$ cat config.mk
export PLATFORM = asap7
export DESIGN_NAME = lock_supervisor
export DESIGN_NICKNAME = d
export VERILOG_FILES = /design/src/rtl/lock_supervisor.sv
export SDC_FILE = /design/constraint.sdc
export NUM_CORES = 1
export LEC_CHECK = 0
export ABC_AREA = 0
export BUFFER_PORTS_ARGS = -buffer_cell BUFx4_ASAP7_75t_R
export CAP_MARGIN = 20
export CELL_PAD_IN_SITES_DETAIL_PLACEMENT = 1
export CELL_PAD_IN_SITES_GLOBAL_PLACEMENT = 1
export CORE_ASPECT_RATIO = 0.9
export CORE_UTILIZATION = 30
export CORNER = TC
export CTS_CLUSTER_DIAMETER = 20
export CTS_CLUSTER_SIZE = 24
export DETAILED_ROUTE_END_ITERATION = 12
export GPL_ROUTABILITY_DRIVEN = 0
export GPL_TIMING_DRIVEN = 0
export PLACE_DENSITY = 0.63
export SLEW_MARGIN = 20
export SYNTH_ARGS = -nofsm -noshare
export SYNTH_HDL_FRONTEND = slang
export SYNTH_SLANG_ARGS = --single-unit
$ cat constraint.sdc
# times in ps, capacitances in fF
create_clock -name clk -period 578 [get_ports clk]
set_clock_uncertainty 20 [all_clocks]
set_input_delay 86.7 -clock clk [delete_from_list [all_inputs] [get_ports clk]]
set_output_delay 86.7 -clock clk [all_outputs]
set_load 1 [all_outputs]
$ cat src/rtl/lock_supervisor.sv
// Bit-serial password lock sequencer: MSB-first entry compare, failure counting,
// lockout window, entry timeout, bounded unlock window and password re-programming.
module lock_supervisor #(
  parameter int unsigned PW_LEN         = 6,
  parameter logic [PW_LEN-1:0] DEFAULT_PW = 6'b111000,
  parameter int unsigned MAX_FAIL       = 3,
  parameter int unsigned LOCKOUT_CYCLES = 16,
  parameter int unsigned OPEN_CYCLES    = 8,
  parameter int unsigned TIMEOUT_CYCLES = 10,
  localparam int unsigned FW            = $clog2(MAX_FAIL + 1)
) (
  input  logic              clk,
  input  logic              reset,
  input  logic              bit_valid,
  input  logic              bit_in,
  input  logic              relock,
  input  logic              prog_req,
  input  logic [PW_LEN-1:0] prog_pw,
  output logic              unlocked,
  output logic              locked_out,
  output logic              entry_busy,
  output logic              fail,
  output logic              prog_ack,
  output logic [FW-1:0]     fail_cnt
);

  localparam int unsigned IW    = (PW_LEN > 1) ? $clog2(PW_LEN) : 1;
  localparam int unsigned TMAX0 = (LOCKOUT_CYCLES > OPEN_CYCLES) ? LOCKOUT_CYCLES : OPEN_CYCLES;
  localparam int unsigned TMAX  = (TMAX0 > TIMEOUT_CYCLES) ? TMAX0 : TIMEOUT_CYCLES;
  localparam int unsigned TW    = (TMAX > 1) ? $clog2(TMAX) : 1;

  typedef enum logic [1:0] {
    S_IDLE,
    S_ENTRY,
    S_UNLOCKED,
    S_LOCKOUT
  } state_t;

  state_t            r_state;
  logic [PW_LEN-1:0] r_pw;
  logic [IW-1:0]     r_idx;
  logic              r_mis;
  logic [TW-1:0]     r_timer;

  logic [IW-1:0] w_pos;
  logic          w_bit_mis;
  logic          w_mis_all;
  logic          w_last;
  logic          w_timeout;
  logic          w_eval;
  logic          w_eval_fail;

  // r_idx is 0 outside ENTRY, so the same compare serves the first bit in IDLE
  assign w_pos       = IW'(PW_LEN - 1) - r_idx;
  assign w_bit_mis   = bit_in ^ r_pw[w_pos];
  assign w_mis_all   = r_mis | w_bit_mis;
  assign w_last      = (r_idx == IW'(PW_LEN - 1));
  assign w_timeout   = !bit_valid && (r_timer == TW'(TIMEOUT_CYCLES - 1));
  assign w_eval      = (bit_valid && w_last) || w_timeout;
  assign w_eval_fail = bit_valid ? w_mis_all : 1'b1;

  always_ff @(posedge clk) begin
    if (reset) begin
      r_state    <= S_IDLE;
      r_pw       <= DEFAULT_PW;
      r_idx      <= '0;
      r_mis      <= 1'b0;
      r_timer    <= '0;
      unlocked   <= 1'b0;
      locked_out <= 1'b0;
      entry_busy <= 1'b0;
      fail       <= 1'b0;
      prog_ack   <= 1'b0;
      fail_cnt   <= '0;
    end else begin
      fail     <= 1'b0;
      prog_ack <= 1'b0;
      case (r_state)
        S_IDLE: begin
          if (bit_valid) begin
            r_mis      <= w_bit_mis;
            r_idx      <= IW'(1);
            r_timer    <= '0;
            entry_busy <= 1'b1;
            r_state    <= S_ENTRY;
          end
        end

        S_ENTRY: begin
          if (w_eval) begin
            r_idx      <= '0;
            r_mis      <= 1'b0;
            r_timer    <= '0;
            entry_busy <= 1'b0;
            if (!w_eval_fail) begin
              unlocked <= 1'b1;
              fail_cnt <= '0;
              r_state  <= S_UNLOCKED;
            end else begin
              fail <= 1'b1;
              if (fail_cnt == FW'(MAX_FAIL - 1)) begin
                locked_out <= 1'b1;
                fail_cnt   <= FW'(MAX_FAIL);
                r_state    <= S_LOCKOUT;
              end else begin
                if (fail_cnt != FW'(MAX_FAIL)) fail_cnt <= fail_cnt + FW'(1);
                r_state <= S_IDLE;
              end
            end
          end else if (bit_valid) begin
            r_idx   <= r_idx + IW'(1);
            r_mis   <= w_mis_all;
            r_timer <= '0;
          end else begin
            r_timer <= r_timer + TW'(1);
          end
        end

        // programming takes priority over relock and window expiry
        S_UNLOCKED: begin
          if (prog_req) begin
            r_pw     <= prog_pw;
            prog_ack <= 1'b1;
            unlocked <= 1'b0;
            r_timer  <= '0;
            r_state  <= S_IDLE;
          end else if (relock || (r_timer == TW'(OPEN_CYCLES - 1))) begin
            unlocked <= 1'b0;
            r_timer  <= '0;
            r_state  <= S_IDLE;
          end else begin
            r_timer <= r_timer + TW'(1);
          end
        end

        S_LOCKOUT: begin
          if (r_timer == TW'(LOCKOUT_CYCLES - 1)) begin
            locked_out <= 1'b0;
            fail_cnt   <= '0;
            r_timer    <= '0;
            r_state    <= S_IDLE;
          end else begin
            r_timer <= r_timer + TW'(1);
          end
        end

        default: r_state <= S_IDLE;
      endcase
    end
  end

endmodule

==> results of run 1 <==
[per-stage QoR]
stage / power (uW) / instance area (um2) / instances / setup slack [ps]
after CTS: 85.99 / 23.85 / 244 / 267.9
after detailed placement: 66.01 / 23.56 / 240 / 231.7
after floorplan: 61.66 / 20.09 / 166 / 271.6
final: 85.39 / 23.85 / 244 / 267.0
after global routing: 88.01 / 23.85 / 244 / 259.5
after global placement: 65.68 / 23.56 / 240 / 232.6
[power breakdown]
part / switching, uW / total (uW) / internal [uW] / leakage, uW
clock: 14.5 / 21.6 / 7.09 / 0.000273
combinational: 7.60 / 14.9 / 7.33 / 0.0175
sequential: 1.08 / 48.8 / 47.8 / 0.00505
[final cells by class]
class	instances	area, um2	share of cell area [%]
Multi-Input combinational cell	116	11.72	49.14
Sequential cell	23	6.707	28.12
Timing Repair Buffer	18	1.837	7.702
Tap cell	56	1.633	6.846
Inverter	21	0.9623	4.034
Buffer	6	0.6998	2.934
Clock buffer	4	0.2916	1.222
[how the worst max path moves through the flow]
stage / end / slack [ps] / depth (start not counted)
floorplan: r_idx[2] / 272 / 5
global placement: r_idx[2] / 233 / 6
detailed placement: r_idx[2] / 232 / 6
CTS: r_idx[2] / 268 / 7
global route: r_idx[2] / 260 / 7
finish: fail_cnt[1] / 267 / 6
[critical path: cells and delay by family (launching register included)]
kind / cells / cell delay, ps
flip-flops: 1 / 80
AND/OR/NAND/NOR: 2 / 81
AO/OA/AOI/OAI: 3 / 91
buffers and inverters: 1 / 28
[logic make-up (layout without fill, tap and decap cells)]
group / Yosys count / after routing
buf+inv: 27 / 49
simple gates: 70 / 70
flops: 23 / 23
compound gates: 43 / 43
xor+xnor: 3 / 3
[layout by cell type, fill, tap and decap left out, types with 2 or more instances in the layout]
cell type | netlist | final
OR4x1 | 2 | 2
AOI21x1 | 3 | 3
AND2x2 | 6 | 6
OR3x1 | 9 | 9
BUFx2 | 2 | 6
OR2x2 | 7 | 7
NOR3x1 | 3 | 3
OA21x2 | 7 | 7
AND3x1 | 8 | 8
NOR2x1 | 5 | 5
BUFx4 | 0 | 18
AO32x1 | 2 | 2
AO21x1 | 19 | 19
INVx1 | 20 | 20
OR4x2 | 2 | 2
AND4x1 | 4 | 4
XOR2x2 | 2 | 2
OA211x2 | 10 | 10
DFFHQNx1 | 23 | 23
BUFx6f | 3 | 3
NAND2x1 | 18 | 18
[flip-flops by register name, summed over array words and instances (netlist names)]
signal	flops
entry_busy	1
fail	1
fail_cnt	2
locked_out	1
prog_ack	1
r_idx	3
r_mis	1
r_pw	6
r_state	2
r_timer	4
unlocked	1
[routing by layer]
layer  up-vias  GRT usage, %  wire length [um]
M1         616             -                 -
M2         814         11.81               187
M3          48         10.21               207
M4          14         1.546                18
M5           0         1.361                10
M6           0             0                 0
M7           -             0                 0
[synthesized netlist by cell type, types with 2 or more instances]
| library cell | number |
|---|---|
| AND3x1 | 8 |
| BUFx6f | 3 |
| AND2x2 | 6 |
| NAND2x1 | 18 |
| NOR3x1 | 3 |
| DFFHQNx1 | 23 |
| OR3x1 | 9 |
| AOI21x1 | 3 |
| OA211x2 | 10 |
| OR2x2 | 7 |
| AO21x1 | 19 |
| AND4x1 | 4 |
| NOR2x1 | 5 |
| BUFx2 | 2 |
| INVx1 | 20 |
| OA21x2 | 7 |
| XOR2x2 | 2 |
| AO32x1 | 2 |
| OR4x2 | 2 |
| OR4x1 | 2 |
==> run_results.csv, run 1 <==
group,metric,value,unit
status,status,"completed",
logic_synthesis,syn_area,20.09,um2
timing,clock.fmax,3.215,GHz
timing,slew_violations,0,
grt,grt.overflow.total,0,
finish,antenna_cells,0,
logic_synthesis,synth_comb_area_leader,"simple AND/OR/NAND/NOR gates",
placement,port_buffers,18,
min_path,whs_endpoint,"prog_ack",
cts,root_buffer,"BUFx2",
setup_path,critPathKind,"reg -> reg",
cts,cts_resized,0,
setup_path,critPathMaxStageDelay,80,ps
setup_path,r2r_setup_slack,267,ps
cts,cts_tree,"built",
finish,area_growth,18.72,%
grt,first_global_vias,1508,
timing,timing.final.crit_share,53.81,%
setup_path,crit_required,597,ps
timing,tightest_slew,71.61,ps
setup_path,path_cells,"INVx1 -> OA211x2 -> OAI21x1 -> AND4x2 -> AND4x1 -> OA211x2",
setup_path,cpMaxStageDelayCell,"DFFHQNx1",
min_path,min_from,"prog_req",
drt,ant_nets,0,
floorplanning,rows,28,
setup_path,worstPathArrival,330,ps
logic_synthesis,synthAdderAreaFrac,0,%
logic_synthesis,synth-compound-area-share,21.63,%
cts,cts.htree.levels,1,
floorplanning,io_pins,19,
run,max_cap_viol_count,0,
logic_synthesis,synth_xor_area_share,2.467,%
setup_path,cp-end-kind,"flop",
drt,drtIter0Drc,36,
logic_synthesis,synth_cells,166,
cts,clk_pin_slew,39,ps
floorplanning,dieHeight,9.763,um
power_and_ir_drop,leakage,0.02279,uW
finish,drive_gt1_share,36.17,%
cts,cts.sinks,23,
logic_synthesis,ys_ff_latch,23,
min_path,hold_path_depth,2,
cts,cts_setup_buffers,0,
drt,via_per_inst,6.115,
logic_synthesis,seq_area_frac_synth,33.38,%
finish,fin_util,36.75,%
logic_synthesis,netlist-cell-type-count,31,
setup_path,crit_path_start_kind,"flop",
logic_synthesis,ys.flop_type,"DFFHQNx1",
min_path,hold_path_class,"in -> reg",
logic_synthesis,syn-num-nets,178,
timing,fin_hold_ws,39.84,ps
setup_path,cp_max_fo,7,
drt,wl,424,um
grt,grt_max_degree,13,
logic_synthesis,yosys_warnings,1,
timing,finalHoldViolCount,0,
cts,clkLatencyLatePin,49,ps
setup_path,cpMostUsedCell,"OA211x2",
floorplanning,core-area,64.91,um2
floorplanning,start_util,30.95,%
logic_synthesis,synth_top_cell_by_area,"DFFHQNx1",
cts,cts_buffers,3,
timing,fin_tns_setup,0,ps
timing,relSlewSlack,77.62,%
logic_synthesis,synthArstFlopShare,0,%
setup_path,rr_worst_depth,6,
timing,finalSetupViolations,0,
finish,fillers,402,
logic_synthesis,syn_avg_cell_area,0.1210,um2
setup_path,reg2reg_from,"r_idx[0]",
drt,drc,0,
drt,post_drt_wl_per_cell,1.738,um
cts,hold_buffers,0,
setup_path,r2r_end,"fail_cnt[1]",
timing,layout_min_cycle_time,311.0,ps
floorplanning,fp.dieW,10.63,um
setup_path,cp-startpoint,"r_idx[0]",
cts,cts_max_path_buffers,2,
drt,drtPass1Iterations,4,
drt,via_count,1492,
grt,track_usage,5.143,%
floorplanning,dieArea,103.7,um2
finish,layout.nets,201,
power_and_ir_drop,ir_worst_vdd,0.7614,mV
logic_synthesis,synth_top_area_share,33.38,%
power_and_ir_drop,power.density,3580,mW/mm2
logic_synthesis,yosys-top-cells-area,"DFFHQNx1 (33%), AO21x1 (8.3%), NAND2x1 (7.8%)",
timing,rsz0062_at_grt,"false",
placement,dp_hpwl,338.2,um
grt,grt_pass1_wl,693,um
logic_synthesis,synth_simple_gate_area_share,34.25,%
(Power assumes the default switching activity.)
==> inputs of run 2 (changes only) <==
==> constraint.sdc (replaced) <==
# times in ps, capacitances in fF
create_clock -name clk -period 320 [get_ports clk]
set_clock_uncertainty 20 [all_clocks]
set_input_delay 48 -clock clk [delete_from_list [all_inputs] [get_ports clk]]
set_output_delay 48 -clock clk [all_outputs]
set_load 1 [all_outputs]
==> run_results.csv, run 2 (synthesized netlist as in run 1, its figures left out) <==
group,metric,value,unit
status,status,"completed",
drt,via_count,1515,
floorplanning,dieArea,103.7,um2
drt,drc,0,
setup_path,path_cells,"INVx1 -> OA211x2 -> OAI21x1 -> AND4x2 -> AND4x1 -> OA211x2",
timing,finalHoldViolCount,0,
setup_path,cp_max_fo,7,
grt,grt_pass1_wl,693,um
power_and_ir_drop,leakage,0.02285,uW
grt,track_usage,5.143,%
setup_path,critPathKind,"reg -> reg",
cts,clk_pin_slew,39,ps
timing,setup_ws,8.649,ps
setup_path,worstPathArrival,331,ps
timing,finalSetupViolations,0,
cts,cts_max_path_buffers,2,
finish,area_growth,19.09,%
grt,first_global_vias,1508,
cts,cts_buffers,3,
setup_path,critPathMaxStageDelay,80,ps
floorplanning,rows,28,
timing,tightest_slew,71.63,ps
timing,slew_violations,0,
timing,relSlewSlack,77.61,%
timing,timing.final.crit_share,97.30,%
finish,largestRegisters,"r_pw (6), r_timer (4), r_idx (3)",
drt,wl,423,um
cts,cts_tree,"built",
placement,pre_cts_ws,10.05,ps
setup_path,crit_required,339,ps
finish,largest-register,"r_pw",
floorplanning,fp.dieW,10.63,um
drt,ant_nets,0,
timing,layout_min_cycle_time,311.4,ps
setup_path,cpMostUsedCell,"OA211x2",
timing,rsz0062_at_grt,"false",
timing,clock.fmax,3.212,GHz
finish,stdcell_area,23.93,um2
cts,cts.sinks,23,
drt,drtIter0Drc,40,
power_and_ir_drop,ir_worst_vdd,1.379,mV
floorplanning,io_pins,19,
setup_path,crit_path_start_kind,"flop",
floorplanning,dieHeight,9.763,um
placement,port_buffers,18,
finish,final_common_cell,"DFFHQNx1",
cts,cts_resized,0,
grt,grt_max_degree,13,
placement,place_area,23.56,um2
cts,clkLatencyLatePin,49,ps
finish,drive_gt1_share,36.51,%
finish,final_cell_mix,"DFFHQNx1 (23), INVx1 (20), AO21x1 (19), NAND2x1 (18), BUFx4 (18)",
drt,post_drt_wl_per_cell,1.727,um
cts,cts.htree.levels,1,
run,max_cap_viol_count,0,
finish,antenna_cells,0,
setup_path,cpMaxStageDelayCell,"DFFHQNx1",
floorplanning,core-area,64.91,um2
cts,root_buffer,"BUFx2",
grt,grt.overflow.total,0,
floorplanning,start_util,30.95,%
min_path,hold_path_class,"in -> reg",
power_and_ir_drop,power.density,6468,mW/mm2
cts,hold_buffers,0,
cts,cts_setup_buffers,0,
placement,dp_hpwl,338.2,um
drt,drtPass1Iterations,2,
finish,largest_reg_flops,6,
timing,fin_tns_setup,0,ps
setup_path,cp-end-kind,"flop",
finish,layout.nets,202,
drt,via_per_inst,6.184,
-- run 2: worst max-delay path, delay by kind of cell (launching register included) --
family	cells	cell delay, ps
simple gates	2	81
flops	1	80
compound gates	3	91
buf+inv	1	28
-- run 2: worst paths after layout --
check | slack [ps] | cells past startpoint | end | from
max | 9 | 6 | fail_cnt[1] | r_idx[0]
min | 13 | 2 | r_pw[1] | prog_pw[1]
max reg2reg | 9 | 6 | fail_cnt[1] | r_idx[0]
min reg2reg | 46 | 2 | entry_busy | entry_busy
-- run 2: power by group --
part           leakage [uW]  internal, uW  switching (uW)
clock              0.000273          12.8            26.5
combinational        0.0175          13.4            13.8
sequential          0.00505          86.3            1.94
-- run 2: final cells by class --
cell class                      instances  area (um2)
Inverter                               21      0.9623
Sequential cell                        23       6.707
Buffer                                  6      0.6998
Fill cell                             404       40.98
Clock buffer                            4      0.2916
Timing Repair Buffer                   19       1.910
Multi-Input combinational cell        116       11.72
Tap cell                               56       1.633
-- run 2: metal layers --
metal	vias up	GRT usage (%)	wire length, um
M7	-	0	0
M6	0	0	0
M5	0	1.361	12
M4	14	1.546	19
M3	53	10.21	207
M2	830	11.81	184
M1	618	-	-
-- run 2: per-stage QoR --
| step | cells | util [%] | total power (uW) | hold WS (ps) |
|---|---|---|---|---|
| global placement | 240 | 36.30 | 118.6 | 48.02 |
| global route | 245 | 36.86 | 159.2 | 9.533 |
| finish | 245 | 36.86 | 154.7 | 12.66 |
| floorplan | 166 | - | 111.4 | 29.85 |
| detailed placement | 240 | 36.30 | 119.2 | 47.33 |
| CTS | 244 | 36.75 | 155.3 | 0.6348 |
==> inputs of run 3 (changes only) <==
--- a/config.mk
+++ b/config.mk
@@ -13,6 +13,7 @@
 export CORE_ASPECT_RATIO = 0.9
 export CORE_UTILIZATION = 30
 export CORNER = TC
+export CTS_BUF_LIST = BUFx4_ASAP7_75t_R
 export CTS_CLUSTER_DIAMETER = 20
 export CTS_CLUSTER_SIZE = 24
 export DETAILED_ROUTE_END_ITERATION = 12
==> run_results.csv, run 3 (synthesized netlist as in run 1, its figures left out) <==
group,metric,value,unit
drt,m2_length,185,um
timing,clock.fmax,3.227,GHz
drt,via_count,1491,
floorplanning,rows,28,
timing,fin_tns_setup,0,ps
placement,pre_cts_ws,10.05,ps
cts,cts_tree,"built",
timing,finalHoldViolCount,0,
drt,wl_m3,205,um
setup_path,rr_worst_depth,6,
grt,grt_max_degree,13,
setup_path,r2r_end,"r_state[0]",
finish,final_cell_mix,"DFFHQNx1 (23), BUFx4 (22), INVx1 (20), AO21x1 (19), NAND2x1 (18)",
placement,dp_hpwl,338.2,um
floorplanning,start_util,30.95,%
drt,wl,422,um
drt,drc,0,
timing,tightest_slew,72.38,ps
cts,cts_resized,0,
timing,finalSetupViolations,0,
finish,area_growth,19.30,%
cts,clk_pin_slew,25,ps
timing,rsz0062_at_grt,"false",
floorplanning,io_pins,19,
setup_path,reg2reg_from,"r_idx[0]",
grt,track_usage,5.129,%
power_and_ir_drop,ir_worst_vdd,1.509,mV
drt,drtPass1Iterations,4,
finish,fin_util,36.93,%
timing,layout_min_cycle_time,309.9,ps
floorplanning,dieArea,103.7,um2
setup_path,worstPathArrival,340,ps
placement,port_buffers,18,
timing,slew_violations,0,
setup_path,cp-end-kind,"flop",
timing,timing.final.crit_share,96.83,%
cts,cts.sinks,23,
finish,stdcell_area,23.97,um2
finish,fillers,402,
setup_path,crit_path_end,"r_state[0]",
setup_path,crit_required,350,ps
finish,final_common_cell,"DFFHQNx1",
finish,largestRegisters,"r_pw (6), r_timer (4), r_idx (3)",
grt,grt.overflow.total,0,
cts,clkLatencyLatePin,53,ps
cts,cts_setup_buffers,0,
floorplanning,core-area,64.91,um2
finish,largest_reg_flops,6,
grt,grt_pass1_wl,693,um
cts,cts_buffers,3,
placement,place_area,23.56,um2
finish,drive_gt1_share,36.17,%
setup_path,critPathKind,"reg -> reg",
min_path,hold_path_class,"in -> reg",
cts,hold_buffers,0,
timing,relSlewSlack,77.38,%
status,status,"completed",
finish,antenna_cells,0,
floorplanning,fp.dieW,10.63,um
setup_path,crit_path_start_kind,"flop",
run,max_cap_viol_count,0,
cts,cts_max_path_buffers,2,
setup_path,cp_max_fo,7,
floorplanning,dieHeight,9.763,um
drt,ant_nets,0,
drt,via_per_inst,6.111,
cts,root_buffer,"BUFx4",
drt,m4WireLength,20,um
cts,cts.htree.levels,1,
timing,setup_ws,10.14,ps
setup_path,cp-startpoint,"r_idx[0]",
finish,largest-register,"r_pw",
power_and_ir_drop,power.density,6837,mW/mm2
drt,drtIter0Drc,30,
drt,top_layer,"M5",
setup_path,r2r_setup_slack,10,ps
grt,first_global_vias,1507,
power_and_ir_drop,leakage,0.02299,uW
finish,layout.nets,201,
timing,fin_hold_ws,1.000,ps
drt,post_drt_wl_per_cell,1.730,um
[run 3: cell types whose count changed in the layout (fill, tap and decap cells not counted)]
cell / before / now
BUFx2: 7 / 2
BUFx4: 18 / 22
[run 3: layer usage]
layer,vias up,track usage [%]
M1,616,-
M2,811,11.81
M3,50,10.24
M4,14,1.507
M5,0,1.281
M6,0,0
M7,-,0
[run 3: final cells by class]
cell class,count,area [um2],share of cell area (%)
multi-input cells,116,11.72,48.91
flip-flops and latches,23,6.707,27.98
repair buffers,18,1.837,7.664
well taps,56,1.633,6.813
inverters,21,0.9623,4.015
plain buffers,6,0.6998,2.920
clock buffers,4,0.4082,1.703
[run 3: per-stage QoR]
step / std cells / power, uW
after global routing: 244 / 168.8
after CTS: 244 / 165.3
after floorplan: 166 / 111.4
final: 244 / 163.9
after global placement: 240 / 118.6
after detailed placement: 240 / 119.2
[run 3: worst min path at each step]
stage                from         end  slack (ps)  cells after the start
5_1_grt          prog_req    prog_ack         0.3                      2
3_5_place_dp   entry_busy  entry_busy          47                      2
3_3_place_gp   entry_busy  entry_busy          48                      2
2_1_floorplan    prog_req    prog_ack          30                      1
4_1_cts          prog_req    prog_ack           1                      2
6_report         prog_req    prog_ack           1                      2
[run 3: where the power goes]
part | internal [uW] | leakage [uW] | switching, uW
Clock | 22.6 | 0.000477 | 25.8
Combinational | 13.2 | 0.0175 | 13.7
Sequential | 86.5 | 0.00505 | 1.94
Total | 122 | 0.0230 | 41.5
[run 3: worst max-delay path, stage by stage (launching register included)]
cell,delay (ps)
DFFHQNx1,76
INVx1,28
OA211x2,50
OR5x1,48
AND4x2,28
AND3x1,24
OA211x2,32
